**src/rtl/frame_seq_pkg.sv**
```systemverilog
// frame_seq_pkg: shared constants for the frame sequencer.
// State encoding, loop modes and default geometry.
package frame_seq_pkg;

  localparam int NUM_FRAMES_D = 30;
  localparam int FRAME_SIZE_D = 3328;
  localparam int ADDR_W_D     = 17;
  localparam int DIV_W_D      = 32;

  localparam logic [1:0] S_IDLE  = 2'd0;
  localparam logic [1:0] S_RUN   = 2'd1;
  localparam logic [1:0] S_ARMED = 2'd2;
  localparam logic [1:0] S_DONE  = 2'd3;

  localparam logic [1:0] LM_WRAP     = 2'd0;
  localparam logic [1:0] LM_ONCE     = 2'd1;
  localparam logic [1:0] LM_PINGPONG = 2'd2;

endpackage

```
**src/rtl/frame_sequencer_if.sv**
```systemverilog
// frame_sequencer_if: MMIO controls in, frame status out.
// master = CPU/register side, slave = sequencer.
interface frame_sequencer_if import frame_seq_pkg::*; #(
  parameter int ADDR_W = ADDR_W_D,
  parameter int DIV_W  = DIV_W_D
);
  logic              play;
  logic              step;
  logic              restart;
  logic              dir;
  logic [1:0]        loop_mode;
  logic [DIV_W-1:0]  period;
  logic              rev_sync;
  logic              sync_en;
  logic [7:0]        frame_idx;
  logic [ADDR_W-1:0] frame_offset;
  logic              frame_tick;
  logic              done;
  logic [1:0]        state;

  modport master (
    output play, step, restart, dir, loop_mode,
    output period, rev_sync, sync_en,
    input  frame_idx, frame_offset, frame_tick,
    input  done, state
  );

  modport slave (
    input  play, step, restart, dir, loop_mode,
    input  period, rev_sync, sync_en,
    output frame_idx, frame_offset, frame_tick,
    output done, state
  );
endinterface

```
**src/rtl/frame_rate_timer.sv**
```systemverilog
// frame_rate_timer: frame period counter with terminal count.
// Terminal when cnt >= period-1; period 0 never terminates.
module frame_rate_timer #(
  parameter int DIV_W = 32
) (
  input  logic             clk,
  input  logic             reset,
  input  logic             hold_i,
  input  logic             clr_i,
  input  logic [DIV_W-1:0] period_i,
  output logic             term_o
);
  logic [DIV_W-1:0] cnt_q, cnt_d;

  assign term_o = (period_i != '0) &&
                  (cnt_q >= period_i - DIV_W'(1));

  // Clear beats hold; a terminal count restarts from zero
  always_comb begin
    cnt_d = cnt_q;
    if (clr_i)       cnt_d = '0;
    else if (hold_i) cnt_d = cnt_q;
    else if (term_o) cnt_d = '0;
    else             cnt_d = cnt_q + DIV_W'(1);
  end

  // Counter register
  always_ff @(posedge clk or negedge reset) begin
    if (!reset) cnt_q <= '0;
    else        cnt_q <= cnt_d;
  end
endmodule

```
**src/rtl/frame_sequencer.sv**
```systemverilog
// frame_sequencer: animation frame index / texture base sequencer.
// Define FRAME_SEQ_REV_SYNC_EN to hold commits until rev_sync (ARMED).
module frame_sequencer import frame_seq_pkg::*; #(
  parameter int NUM_FRAMES = NUM_FRAMES_D,
  parameter int FRAME_SIZE = FRAME_SIZE_D,
  parameter int ADDR_W     = ADDR_W_D,
  parameter int DIV_W      = DIV_W_D
) (
  input logic              clk,
  input logic              reset,
  frame_sequencer_if.slave bus
);
  localparam logic [7:0] LAST_IDX = 8'(NUM_FRAMES - 1);
  localparam logic [ADDR_W-1:0] STEP_OFF = ADDR_W'(FRAME_SIZE);
  localparam logic [ADDR_W-1:0] LAST_OFF =
    ADDR_W'((NUM_FRAMES - 1) * FRAME_SIZE);
  localparam bit SINGLE = (NUM_FRAMES == 1);

  logic [1:0]        state_q, state_d;
  logic [7:0]        idx_q, idx_d, nidx;
  logic [ADDR_W-1:0] off_q, off_d, noff;
  logic              pp_q, pp_d, npp;
  logic              tick_q, tick_d;
  logic              done_q, done_d;
  logic              run_en, term, fire, commit;
  logic              rev, at_end, once_end;

  assign run_en = (state_q == S_RUN) && bus.play && !bus.restart;
  assign fire   = run_en && term;

  frame_rate_timer #(.DIV_W(DIV_W)) u_timer (
    .clk      (clk),
    .reset    (reset),
    .hold_i   (!run_en),
    .clr_i    (bus.restart),
    .period_i (bus.period),
    .term_o   (term)
  );

  assign rev = (bus.loop_mode == LM_PINGPONG) ? (bus.dir ^ pp_q)
                                              : bus.dir;
  assign at_end   = rev ? (idx_q == 8'd0) : (idx_q == LAST_IDX);
  assign once_end = at_end && (bus.loop_mode == LM_ONCE);

  // Candidate next frame: step, wrap or bounce, offset tracked by +/-
  always_comb begin
    nidx = idx_q;
    noff = off_q;
    npp  = pp_q;
    unique case (1'b1)
      SINGLE: begin
      end
      (!SINGLE && at_end && bus.loop_mode == LM_PINGPONG): begin
        npp  = ~pp_q;
        nidx = rev ? idx_q + 8'd1 : idx_q - 8'd1;
        noff = rev ? off_q + STEP_OFF : off_q - STEP_OFF;
      end
      (!SINGLE && at_end && bus.loop_mode != LM_PINGPONG): begin
        nidx = rev ? LAST_IDX : 8'd0;
        noff = rev ? LAST_OFF : '0;
      end
      (!SINGLE && !at_end): begin
        nidx = rev ? idx_q - 8'd1 : idx_q + 8'd1;
        noff = rev ? off_q - STEP_OFF : off_q + STEP_OFF;
      end
    endcase
  end

  // Control FSM; restart outranks everything else
  always_comb begin
    state_d = state_q;
    idx_d   = idx_q;
    off_d   = off_q;
    pp_d    = pp_q;
    done_d  = done_q;
    tick_d  = 1'b0;
    commit  = 1'b0;
    if (bus.restart) begin
      idx_d   = bus.dir ? LAST_IDX : 8'd0;
      off_d   = bus.dir ? LAST_OFF : '0;
      pp_d    = 1'b0;
      done_d  = 1'b0;
      tick_d  = 1'b1;
      state_d = bus.play ? S_RUN : S_IDLE;
    end else begin
      case (state_q)
        S_IDLE: begin
          if (bus.step) commit = 1'b1;
          if (bus.play) state_d = S_RUN;
        end
        S_RUN: begin
          if (!bus.play) state_d = S_IDLE;
`ifdef FRAME_SEQ_REV_SYNC_EN
          else if (fire && bus.sync_en && !bus.rev_sync)
            state_d = S_ARMED;
`endif
          else if (fire) commit = 1'b1;
        end
`ifdef FRAME_SEQ_REV_SYNC_EN
        S_ARMED: begin
          if (!bus.play) state_d = S_IDLE;
          else if (bus.rev_sync || !bus.sync_en) begin
            commit  = 1'b1;
            state_d = S_RUN;
          end
        end
`endif
        S_DONE: begin
          if (!bus.play) state_d = S_IDLE;
        end
        default: state_d = S_IDLE;
      endcase
      if (commit) begin
        if (once_end) begin
          state_d = S_DONE;
          done_d  = 1'b1;
        end else begin
          idx_d  = nidx;
          off_d  = noff;
          pp_d   = npp;
          tick_d = 1'b1;
        end
      end
    end
  end

`ifndef FRAME_SEQ_REV_SYNC_EN
  logic unused_sync;
  assign unused_sync = bus.sync_en ^ bus.rev_sync;
`endif

  // Sequencer state registers
  always_ff @(posedge clk or negedge reset) begin
    if (!reset) begin
      state_q <= S_IDLE;
      idx_q   <= 8'd0;
      off_q   <= '0;
      pp_q    <= 1'b0;
      tick_q  <= 1'b0;
      done_q  <= 1'b0;
    end else begin
      state_q <= state_d;
      idx_q   <= idx_d;
      off_q   <= off_d;
      pp_q    <= pp_d;
      tick_q  <= tick_d;
      done_q  <= done_d;
    end
  end

  assign bus.frame_idx    = idx_q;
  assign bus.frame_offset = off_q;
  assign bus.frame_tick   = tick_q;
  assign bus.done         = done_q;
  assign bus.state        = state_q;
endmodule

```
**src/flat_wrapper.sv**
```systemverilog
// flat-port wrapper written by rule: the top's interface ports become plain ports
module frame_sequencer_flat import frame_seq_pkg::*;
#(
  parameter int NUM_FRAMES = NUM_FRAMES_D,
  parameter int FRAME_SIZE = FRAME_SIZE_D,
  parameter int ADDR_W     = ADDR_W_D,
  parameter int DIV_W      = DIV_W_D
)
  (clk, reset, bus_play, bus_step, bus_restart, bus_dir, bus_loop_mode, bus_period, bus_rev_sync, bus_sync_en, bus_frame_idx, bus_frame_offset, bus_frame_tick, bus_done, bus_state);
  frame_sequencer_if #(.ADDR_W(ADDR_W), .DIV_W(DIV_W)) bus_i ();
  input logic clk;
  input logic reset;
  input wire logic [$bits(bus_i.play)-1:0] bus_play;
  input wire logic [$bits(bus_i.step)-1:0] bus_step;
  input wire logic [$bits(bus_i.restart)-1:0] bus_restart;
  input wire logic [$bits(bus_i.dir)-1:0] bus_dir;
  input wire logic [$bits(bus_i.loop_mode)-1:0] bus_loop_mode;
  input wire logic [$bits(bus_i.period)-1:0] bus_period;
  input wire logic [$bits(bus_i.rev_sync)-1:0] bus_rev_sync;
  input wire logic [$bits(bus_i.sync_en)-1:0] bus_sync_en;
  output wire logic [$bits(bus_i.frame_idx)-1:0] bus_frame_idx;
  output wire logic [$bits(bus_i.frame_offset)-1:0] bus_frame_offset;
  output wire logic [$bits(bus_i.frame_tick)-1:0] bus_frame_tick;
  output wire logic [$bits(bus_i.done)-1:0] bus_done;
  output wire logic [$bits(bus_i.state)-1:0] bus_state;
  assign bus_i.play = bus_play;
  assign bus_i.step = bus_step;
  assign bus_i.restart = bus_restart;
  assign bus_i.dir = bus_dir;
  assign bus_i.loop_mode = bus_loop_mode;
  assign bus_i.period = bus_period;
  assign bus_i.rev_sync = bus_rev_sync;
  assign bus_i.sync_en = bus_sync_en;
  assign bus_frame_idx = bus_i.frame_idx;
  assign bus_frame_offset = bus_i.frame_offset;
  assign bus_frame_tick = bus_i.frame_tick;
  assign bus_done = bus_i.done;
  assign bus_state = bus_i.state;
  frame_sequencer #(.NUM_FRAMES(NUM_FRAMES), .FRAME_SIZE(FRAME_SIZE), .ADDR_W(ADDR_W), .DIV_W(DIV_W)) u_core (.clk(clk), .reset(reset), .bus(bus_i));
endmodule
```
**config.mk**
```make
export PLATFORM = ihp-sg13g2
export DESIGN_NAME = frame_sequencer_flat
export DESIGN_NICKNAME = d
export VERILOG_FILES = /design/src/rtl/frame_seq_pkg.sv /design/src/rtl/frame_sequencer_if.sv /design/src/rtl/frame_rate_timer.sv /design/src/rtl/frame_sequencer.sv /design/src/flat_wrapper.sv
export SDC_FILE = /design/constraint.sdc
export NUM_CORES = 1
export LEC_CHECK = 0
export ABC_CLOCK_PERIOD_IN_PS = 5500
export BUFFER_PORTS_ARGS = -buffer_cell sg13g2_buf_1
export CORE_MARGIN = 25
export CORE_UTILIZATION = 56
export DETAILED_ROUTE_END_ITERATION = 6
export HOLD_SLACK_MARGIN = 0.05
export MAX_ROUTING_LAYER = Metal4
export PLACE_DENSITY = 0.77
export SYNTH_ARGS = -nofsm -noshare
export SYNTH_HDL_FRONTEND = slang
export SYNTH_SLANG_ARGS = --single-unit
```
**constraint.sdc**
```tcl
create_clock -name clk -period 5.5 [get_ports clk]
set_clock_uncertainty 0.15 [all_clocks]
set_input_delay 0 -clock clk [delete_from_list [all_inputs] [get_ports clk]]
set_output_delay 0 -clock clk [all_outputs]
set_load 0.02 [all_outputs]
```
==> results of run 1 <==
==> synthesized netlist by cell type (all sizes together), types with 18 or more instances <==
cell | n | share of area [%]
nor2 | 82 | 6.1
a22oi | 18 | 1.9
dfrbpq | 54 | 26
inv | 50 | 2.7
nor2b | 20 | 1.8
a221oi | 22 | 3.2
a21o | 18 | 2.3
nand2 | 57 | 4.2
nor3 | 24 | 2.2
nand2b | 46 | 4.2
a21oi | 53 | 4.8
buf | 100 | 8.9
and2 | 22 | 2.0
nand3 | 24 | 2.2
o21ai | 112 | 10
==> state kept, by name, indices dropped and copies added, names as in the netlist <==
register and cells:
u_core.pp_q 1, u_core.bus.state 2, u_core.bus.done 1, u_core.u_timer.cnt_q 32, u_core.bus.frame_tick 1, u_core.bus.frame_idx 8, u_core.bus.frame_offset 9
==> through the flow <==
step / cells / utilization [%] / worst slack (ns) / power [mW] / area, µm²
5_1_grt: 864 / 58.0 / 2.00 / 0.917 / 10200
4_1_cts: 864 / 58.0 / 2.36 / 0.883 / 10200
6_report: 864 / 58.0 / 2.35 / 0.880 / 10200
3_3_place_gp: 846 / 56.6 / 2.27 / 0.730 / 9990
2_1_floorplan: 837 / - / 3.10 / 0.696 / 10100
3_5_place_dp: 846 / 56.6 / 2.12 / 0.738 / 9990
==> power by group through the flow <==
| stage | Clock (mW) | Combinational, mW | Sequential [mW] |
|---|---|---|---|
| 4_1_cts | 0.149 | 0.167 | 0.566 |
| 5_1_grt | 0.162 | 0.187 | 0.568 |
| 3_5_place_dp | 0 | 0.163 | 0.574 |
| 3_3_place_gp | 0 | 0.157 | 0.573 |
| 6_report | 0.145 | 0.169 | 0.566 |
| 2_1_floorplan | 0 | 0.122 | 0.574 |
==> cell families after synthesis <==
kind of cell    synth area share, %
compound gates                 22.3
xor+xnor                       2.89
mux                            2.17
other cells                  0.0723
flops                          26.3
buf+inv                        11.7
simple gates                   34.6
==> worst max-delay path, delay by kind of cell <==
family / cells / cell delay (ns)
simple gates: 8 / 1.39
buf+inv: 6 / 0.98
compound gates: 3 / 0.58
xor+xnor: 1 / 0.16
==> final cells by class <==
| class | count | area, µm² | share of cell area, % |
|---|---|---|---|
| timing repair buffer | 116 | 905 | 8.84 |
| sequential | 54 | 2650 | 25.8 |
| inverter | 50 | 272 | 2.66 |
| tie | 8 | 58.1 | 0.567 |
| clock inverter | 2 | 10.9 | 0.106 |
| clock buffer | 9 | 131 | 1.28 |
| multi-input combinational | 625 | 6220 | 60.7 |
==> per-layer routing <==
| layer | up-vias | global-route usage, % | part of all wire [%] |
|---|---|---|---|
| Metal5 | - | - | 0 |
| Metal4 | 0 | 0.0133 | 4.2 |
| Metal3 | 199 | 11.8 | 43 |
| Metal2 | 2569 | 21.0 | 53 |
| Metal1 | 2940 | - | - |
==> worst min path at each step <==
stage | to | slack, ns
after floorplan | u_core.bus.done$_DFFE_PN0P_ | -0.05
after global routing | u_core.bus.frame_offset[14]$_DFFE_PN0P_ | 0.08
after detailed placement | u_core.bus.state[0]$_DFF_PN0_ | 0.08
final | u_core.bus.frame_offset[14]$_DFFE_PN0P_ | 0.07
after global placement | u_core.bus.state[0]$_DFF_PN0_ | 0.07
after CTS | u_core.bus.frame_offset[14]$_DFFE_PN0P_ | 0.06
==> flow_summary.toml, run 1 <==
[status]
status = "complete, no violations"

[finish]
nNetsFinal = 906
area_delta_synth_final_pct = 1.99
fill_cells = 1044
mostFrequentLayoutCells = "o21ai_1 (112), buf_1 (109), nor2_1 (77)"
layout_commonest_cell = "o21ai_1"
diodes = 0
drive_gt1_share_pct = 2.66

[placement]
dp_hpwl_um = 16500
gp_congestion = 0.649
port_buffers = 60

[power]
pwr-share-seq_pct = 64.3
p_sw_share_pct = 23.1
p_sw_mw = 0.203
p_per_area_nw_per_um2 = 86.0
leakagePower_nw = 492
p_int_mw = 0.677
p_comb_share_pct = 19.1
ir_worst_vdd_mv = 1.37
power_frac_clock_pct = 16.5

[worst_setup_path]
crit_path_frequent_cell = "buf_1"
rrSetupSlack_ns = 2.58
worstPathCellList = "buf_1 -> nor4_2 -> nand4_1 -> buf_1 -> nor3_1 -> xnor2_1 -> nor2_1 -> nor4_1 -> and3_1 -> a221oi_1 -> o21ai_1 -> buf_1 -> buf_1 -> buf_1 -> buf_1 -> nor2_1 -> o21ai_1 -> nand2_1"
crit_path_top_delay_cell = "o21ai_1"
reg2reg_to = "u_core.u_timer.cnt_q[1]$_DFFE_PN0P_"
crit_path_max_incr_delay_ns = 0.35
path_class = "input port to register"
cp.arrival_ns = 3.11
critical_path.endpoint = "u_core.u_timer.cnt_q[1]$_DFFE_PN0P_"
r2r_start = "u_core.u_timer.cnt_q[10]$_DFFE_PN0P_"
worstPathMaxFanout = 8
cp_data_required_time_ns = 5.46
worstSetupStartpoint = "bus_period[11]"
start_kind = "input port"
reg2regPathDepth = 16
cp-end-kind = "register"

[synthesis]
ys_ff_latch = 54
synth_area_um2 = 10000
yosys_warnings = 1
synthCells = 830
synth.distinct_cells = 36
synth_top_flop_cell = "dfrbpq_1"
synth.yosys.seq_area_share_pct = 26.3
avgSynthCellArea_um2 = 12.1

[routing]
wl_metal4_um = 857
drt_iter0_drc = 458
metal2Wirelength_um = 10800
wl_metal3_um = 8860
drc_errors = 0
ant_nets = 0
drtPass1Iterations = 4
routed_wl_um = 20500
dr_total_vias = 5708
drt-vias-per-instance = 6.61
wire_per_inst_um = 23.7

[cts]
root_buffer = "buf_4"
clk_path_buf_depth = 2
path_clk_slew_ns = 0.04
cts_setup_buffers = 0
cts_sinks = 54
hold_buffers = 7
insertion_delay_ns = 0.24
numCtsBuffers = 9
post_cts_resize_count = 0
cts_tree = "done"
h-tree-depth = 3

[min_path]
min_from = "bus_loop_mode[0]"
hp-class = "input port to register"
holdPathStages = 5

[flow_run]
max_cap_violations = 0

[floorplanning]
die_x_um = 184
die_h_um = 184
ios = 71
row_count = 35
die-area_um2 = 33800
initial_core_util_pct = 56.9
num_tap_cells = 0
coreArea_um2 = 17700

[timing]
drv_fanout = 0
max_freq_mhz = 318
hold_violations = 0
setup_viol = 0
rsz0062_at_grt = "no"
fin_crit_sh_pct = 57.2
hold_ws_ns = 0.0737
maxSlewViolCount = 0
min_period_ns = 3.15
slew_headroom_pct = 84.7
worst_slew_pin_slew_ns = 0.383
fin_tns_setup_ns = 0

[global_routing]
grt_first_pass_wirelength_um = 32700
grt_pass1_vias = 5398
track_usage_pct = 11.0
gr-total-overflow = 0
grt_max_degree = 9
antenna_found_initial = 0
Power figures use the tool's default switching activity.
==> inputs of run 2 (changes only) <==
--- a/config.mk
+++ b/config.mk
@@ -5,14 +5,14 @@
 export SDC_FILE = /design/constraint.sdc
 export NUM_CORES = 1
 export LEC_CHECK = 0
-export ABC_CLOCK_PERIOD_IN_PS = 5500
+export ABC_CLOCK_PERIOD_IN_PS = 2800
 export BUFFER_PORTS_ARGS = -buffer_cell sg13g2_buf_1
 export CORE_MARGIN = 25
-export CORE_UTILIZATION = 56
+export CORE_UTILIZATION = 55
 export DETAILED_ROUTE_END_ITERATION = 6
 export HOLD_SLACK_MARGIN = 0.05
 export MAX_ROUTING_LAYER = Metal4
-export PLACE_DENSITY = 0.77
+export PLACE_DENSITY = 0.79
 export SYNTH_ARGS = -nofsm -noshare
 export SYNTH_HDL_FRONTEND = slang
 export SYNTH_SLANG_ARGS = --single-unit
==> constraint.sdc (replaced) <==
create_clock -name clk -period 2.8 [get_ports clk]
set_clock_uncertainty 0.15 [all_clocks]
set_input_delay 0 -clock clk [delete_from_list [all_inputs] [get_ports clk]]
set_output_delay 0 -clock clk [all_outputs]
set_load 0.02 [all_outputs]
==> run 2 against run 1 <==
Effect of this change: critical path depth decreased by 1; count of clock-buffer cells in the layout stayed put; routed wire length up 3.8%; final cell count increased by 3.6%; cell area increased by 2.3%; via count rose by 3.9%; sequential cell count stayed put; highest routed layer unchanged; sequential share of layout area decreased by 0.58 points; register-to-register slack got worse by 2.3 ns.
==> flow_summary.toml, run 2 (same netlist as run 1, synthesis figures left out) <==
[finish]
multi_input_area_um2 = 6220
area_delta_synth_final_pct = 4.34
fill_cells = 1034
max_flop_register = "u_core.u_timer.cnt_q"
layout_commonest_cell = "buf_1"
largest_reg_flops = 32
mostFrequentLayoutCells = "buf_1 (137), o21ai_1 (112), nor2_1 (77)"
drive_gt1_share_pct = 2.91
seq_area_um2 = 2650
diodes = 0
final_area_um2 = 10500
nNetsFinal = 937

[timing]
worst_slew_pin_slew_ns = 0.324
slew_headroom_pct = 87.1
hold_violations = 0
maxSlewViolCount = 0
drv_fanout = 0
max_freq_mhz = 394
setup_viol = 0
fin_crit_sh_pct = 90.6
rsz0062_at_grt = "no"
min_period_ns = 2.54
fin_ws_ns = 0.264

[worst_setup_path]
reg2regPathDepth = 12
rrSetupSlack_ns = 0.28
cp_num_buf_inv = 5
crit_path_frequent_cell = "buf_1"
start_kind = "input port"
cp.depth = 17
worstPathCellList = "buf_1 -> or4_1 -> or4_1 -> nor4_2 -> mux2_1 -> or3_1 -> nor4_2 -> and3_1 -> a221oi_1 -> buf_2 -> o21ai_1 -> buf_4 -> buf_1 -> buf_1 -> nor2_1 -> o21ai_1 -> nand2_1"
worstPathMaxFanout = 8
cp-end-kind = "register"
path_delay_family = "simple AND/OR/NAND/NOR gates"
cp.arrival_ns = 2.50
path_class = "input port to register"
crit_path_max_incr_delay_ns = 0.30
cp_data_required_time_ns = 2.76
crit_path_top_delay_cell = "or4_1"

[placement]
dp_hpwl_um = 17300
dpl-instance-area_um2 = 10200
place_ws_ns = -0.0154
gp_congestion = 0.628
port_buffers = 60

[global_routing]
track_usage_pct = 11.4
gr-total-overflow = 0
grt_max_degree = 9
antenna_found_initial = 0
grt_first_pass_wirelength_um = 34100
grt_pass1_vias = 5644

[floorplanning]
ios = 71
die_x_um = 185
coreArea_um2 = 17800
row_count = 35
initial_core_util_pct = 56.5
die_h_um = 185
num_tap_cells = 0
die-area_um2 = 34300

[power]
total_power_mw = 1.73
ir_worst_vdd_mv = 3.17
p_per_area_nw_per_um2 = 165
leakagePower_nw = 490

[flow_run]
max_cap_violations = 0

[routing]
wire_per_inst_um = 23.7
drt_iter0_drc = 395
drtPass1Iterations = 6
drt-vias-per-instance = 6.62
drc_errors = 0
ant_nets = 0
dr_total_vias = 5928
routed_wl_um = 21200

[min_path]
holdPathStages = 6
hp-class = "input port to register"

[cts]
numCtsBuffers = 9
insertion_delay_ns = 0.23
clk_path_buf_depth = 2
path_clk_slew_ns = 0.05
cts_tree = "done"
cts_sinks = 54
root_buffer = "buf_4"
h-tree-depth = 3

[status]
status = "complete, no violations"
-- run 2: path summary, 6_finish.rpt --
check / startpoint / endpoint
max in group asynchronous: reset / u_core.u_timer.cnt_q[2]$_DFFE_PN0P_
max: bus_period[0] / u_core.u_timer.cnt_q[1]$_DFFE_PN0P_
min reg2reg: u_core.bus.done$_DFFE_PN0P_ / u_core.bus.done$_DFFE_PN0P_
min: bus_step / u_core.bus.frame_idx[7]$_DFFE_PN0P_
max reg2reg: u_core.u_timer.cnt_q[0]$_DFFE_PN0P_ / u_core.u_timer.cnt_q[31]$_DFFE_PN0P_
min in group asynchronous: reset / u_core.u_timer.cnt_q[25]$_DFFE_PN0P_
-- run 2: stage by stage --
stage               util, %  TNS [ns]  hold slack [ns]  cells
floorplan                 -         0          -0.0530    837
global placement       57.4         0           0.0644    875
detailed placement     57.4   -0.0226           0.0708    875
CTS                    58.8         0           0.0519    893
global route           58.9         0           0.0938    895
finish                 58.9         0           0.0554    895
-- run 2: report_power, final --
group	internal, mW	total, mW	switching (mW)
clock network	0.121	0.284	0.163
registers	1.08	1.11	0.0307
logic	0.130	0.337	0.206
total	1.33	1.73	0.400
-- run 2: worst reg2reg max path, stage by stage (launching register included) --
cell and delay (ns):
dfrbpq_1 0.26, and3_2 0.22, nand4_1 0.20, nor4_2 0.16
nand4_1 0.23, nor2_2 0.15, and4_1 0.23, nand3_1 0.18
nor2_2 0.14, and4_1 0.23, nand2_1 0.07, or2_1 0.11
o21ai_1 0.07
-- run 2: timing repair --
| action | 4_1_cts | 5_1_grt |
|---|---|---|
| resized for setup | 0 | 0 |
| setup endpoints to repair | 0 | 2 |
| setup buffers | 0 | 2 |
| endpoints found under the hold margin | 11 | 0 |
| hold buffers | 7 | 0 |
-- run 2: metal layers --
metal / global-route usage (%) / wire [µm] / up-vias
Metal1: - / - / 3014
Metal2: 22.6 / 11700 / 2671
Metal3: 11.0 / 8350 / 243
Metal4: 0.528 / 1240 / 0
Metal5: - / 0 / -
-- run 2: final cells by class --
type	count	share of cell area, %
clock inverter	2	0.104
sequential	54	25.2
clock buffer	9	1.25
multi-input combinational	625	59.4
inverter	50	2.60
timing repair buffer	147	10.9
tie	8	0.554
==> inputs of run 3 (changes only) <==
--- a/config.mk
+++ b/config.mk
@@ -8,11 +8,12 @@
 export ABC_CLOCK_PERIOD_IN_PS = 2800
 export BUFFER_PORTS_ARGS = -buffer_cell sg13g2_buf_1
 export CORE_MARGIN = 25
-export CORE_UTILIZATION = 55
+export CORE_UTILIZATION = 56
+export CTS_BUF_LIST = sg13g2_buf_8
 export DETAILED_ROUTE_END_ITERATION = 6
 export HOLD_SLACK_MARGIN = 0.05
 export MAX_ROUTING_LAYER = Metal4
-export PLACE_DENSITY = 0.79
+export PLACE_DENSITY = 0.8
 export SYNTH_ARGS = -nofsm -noshare
 export SYNTH_HDL_FRONTEND = slang
 export SYNTH_SLANG_ARGS = --single-unit
==> run 3 against run 2 <==
Effect of this change: via count up 0.66%; clock power up 49%; die area down 1.3%; combinational power about the same; global-route usage up 0.32 points; count of clock-buffer cells in the layout unchanged; worst hold slack better by 0.069 ns; critical path depth down 3; routed wire length up 0.13%; fmax down 2.4%; sequential power about the same; sequential share of layout area about the same; largest power group unchanged.
==> flow_summary.toml, run 3 (same netlist as run 1, synthesis figures left out) <==
[timing]
fin_ws_ns = 0.202
fin_crit_sh_pct = 92.8
slew_headroom_pct = 87.1
worst_slew_pin_slew_ns = 0.323
hold_violations = 0
drv_fanout = 0
max_freq_mhz = 385
min_period_ns = 2.60
rsz0062_at_grt = "no"
hold_ws_ns = 0.124
fin_tns_setup_ns = 0
setup_viol = 0
maxSlewViolCount = 0

[cts]
hold_buffers = 4
numCtsBuffers = 9
root_buffer = "buf_8"
cts_tree = "done"
cts_setup_buffers = 0
insertion_delay_ns = 0.18
clk_path_buf_depth = 2
path_clk_slew_ns = 0.03
h-tree-depth = 3
post_cts_resize_count = 0
cts_sinks = 54

[min_path]
hp-class = "input port to register"
holdPathStages = 6
min_from = "bus_loop_mode[1]"
whs_endpoint = "u_core.pp_q$_DFFE_PN0P_"

[worst_setup_path]
cp_data_required_time_ns = 2.69
reg2regPathDepth = 12
worstPathCellList = "buf_1 -> or4_1 -> or4_1 -> or4_1 -> nor3_1 -> xnor2_1 -> a221oi_1 -> nand4_1 -> a221oi_1 -> o21ai_1 -> and2_1 -> buf_8 -> a22oi_1 -> o21ai_1"
crit_path_top_delay_cell = "or4_1"
r2r_start = "u_core.u_timer.cnt_q[0]$_DFFE_PN0P_"
crit_path_frequent_cell = "or4_1"
path_delay_family = "simple AND/OR/NAND/NOR gates"
start_kind = "input port"
cp.arrival_ns = 2.49
rrSetupSlack_ns = 0.23
cp-end-kind = "register"
worstPathMaxFanout = 7
crit_path_max_incr_delay_ns = 0.30
reg2reg_to = "u_core.u_timer.cnt_q[31]$_DFFE_PN0P_"
path_class = "input port to register"
cp_num_buf_inv = 2

[power]
p_sw_share_pct = 22.6
p_comb_share_pct = 18.0
p_int_mw = 1.45
power_frac_clock_pct = 22.6
p_per_area_nw_per_um2 = 180
p_sw_mw = 0.425
leakagePower_nw = 489
ir_worst_vdd_mv = 3.06
pwr-share-seq_pct = 59.5

[routing]
ant_nets = 0
drt-vias-per-instance = 6.77
drt_iter0_drc = 501
dr_total_vias = 5967
drtPass1Iterations = 5
routed_wl_um = 21300
drc_errors = 0
wire_per_inst_um = 24.1

[finish]
area_delta_synth_final_pct = 4.26
drive_gt1_share_pct = 3.51
final_util_pct = 59.3
max_flop_register = "u_core.u_timer.cnt_q"
layout_commonest_cell = "buf_1"
mostFrequentLayoutCells = "buf_1 (122), o21ai_1 (112), nor2_1 (77)"
seq_area_um2 = 2650
largest_reg_flops = 32
multi_input_area_um2 = 6220
nNetsFinal = 924
fill_cells = 994
diodes = 0

[floorplanning]
die-area_um2 = 33800
coreArea_um2 = 17700
die_x_um = 184
ios = 71
num_tap_cells = 0
die_h_um = 184
initial_core_util_pct = 56.9
row_count = 35

[placement]
gp_congestion = 0.618
place_ws_ns = 0.0637
dp_hpwl_um = 17200
port_buffers = 60

[global_routing]
track_usage_pct = 11.7
gr-total-overflow = 0
grt_max_degree = 9
grt_first_pass_wirelength_um = 34500
antenna_found_initial = 0
grt_pass1_vias = 5584

[status]
status = "complete, no violations"

[flow_run]
max_cap_violations = 0
==> run 3: area by class of cell <==
cell class / instances / share of cell area (%)
multi-input combinational: 625 / 59.4
tie: 8 / 0.554
inverter: 50 / 2.60
sequential: 54 / 25.3
clock inverter: 2 / 0.104
clock buffer: 9 / 2.03
timing repair buffer: 134 / 10.0
==> run 3: stage by stage <==
stage                     area (µm²)  total power, mW  cells
after floorplan                10100             1.37    837
after global placement         10200             1.44    867
after detailed placement       10200             1.46    867
after CTS                      10500             1.89    882
after global routing           10500             1.96    882
final                          10500             1.88    882
==> run 3: how the worst max path moves through the flow <==
stage,startpoint,end,slack [ns],cells after the start
2_1_floorplan,u_core.u_timer.cnt_q[0]$_DFFE_PN0P_,u_core.u_timer.cnt_q[31]$_DFFE_PN0P_,0.40,17
3_5_place_dp,bus_period[11],u_core.u_timer.cnt_q[20]$_DFFE_PN0P_,0.06,16
3_3_place_gp,bus_period[5],u_core.bus.frame_offset[11]$_DFFE_PN0P_,0.16,14
4_1_cts,u_core.u_timer.cnt_q[0]$_DFFE_PN0P_,u_core.u_timer.cnt_q[31]$_DFFE_PN0P_,0.23,12
6_report,bus_period[5],u_core.bus.frame_offset[13]$_DFFE_PN0P_,0.20,14
5_1_grt,bus_period[11],u_core.u_timer.cnt_q[20]$_DFFE_PN0P_,0.01,16
==> run 3: worst register-to-register path, stage by stage, from the launching register on <==
cell      delay (ns)
dfrbpq_1        0.24
and3_2          0.21
nand4_1         0.20
nor4_2          0.25
nand4_1         0.24
nor2_2          0.15
and4_1          0.24
nand3_1         0.13
nor2_2          0.14
and4_1          0.23
nand2_1         0.08
or2_1           0.11
o21ai_1         0.07
==> run 3: power groups by stage <==
| stage | logic, mW | clock network (mW) | registers, mW |
|---|---|---|---|
| floorplan | 0.241 | 0 | 1.13 |
| finish | 0.338 | 0.424 | 1.12 |
| CTS | 0.334 | 0.435 | 1.12 |
| detailed placement | 0.328 | 0 | 1.13 |
| global route | 0.372 | 0.463 | 1.12 |
| global placement | 0.314 | 0 | 1.12 |
==> run 3: routing by layer <==
| layer | track usage, % | up-vias | wire length (µm) |
|---|---|---|---|
| Metal5 | - | - | 0 |
| Metal2 | 22.8 | 2683 | 11100 |
| Metal4 | 0.133 | 0 | 1400 |
| Metal1 | - | 2989 | - |
| Metal3 | 12.0 | 295 | 8740 |
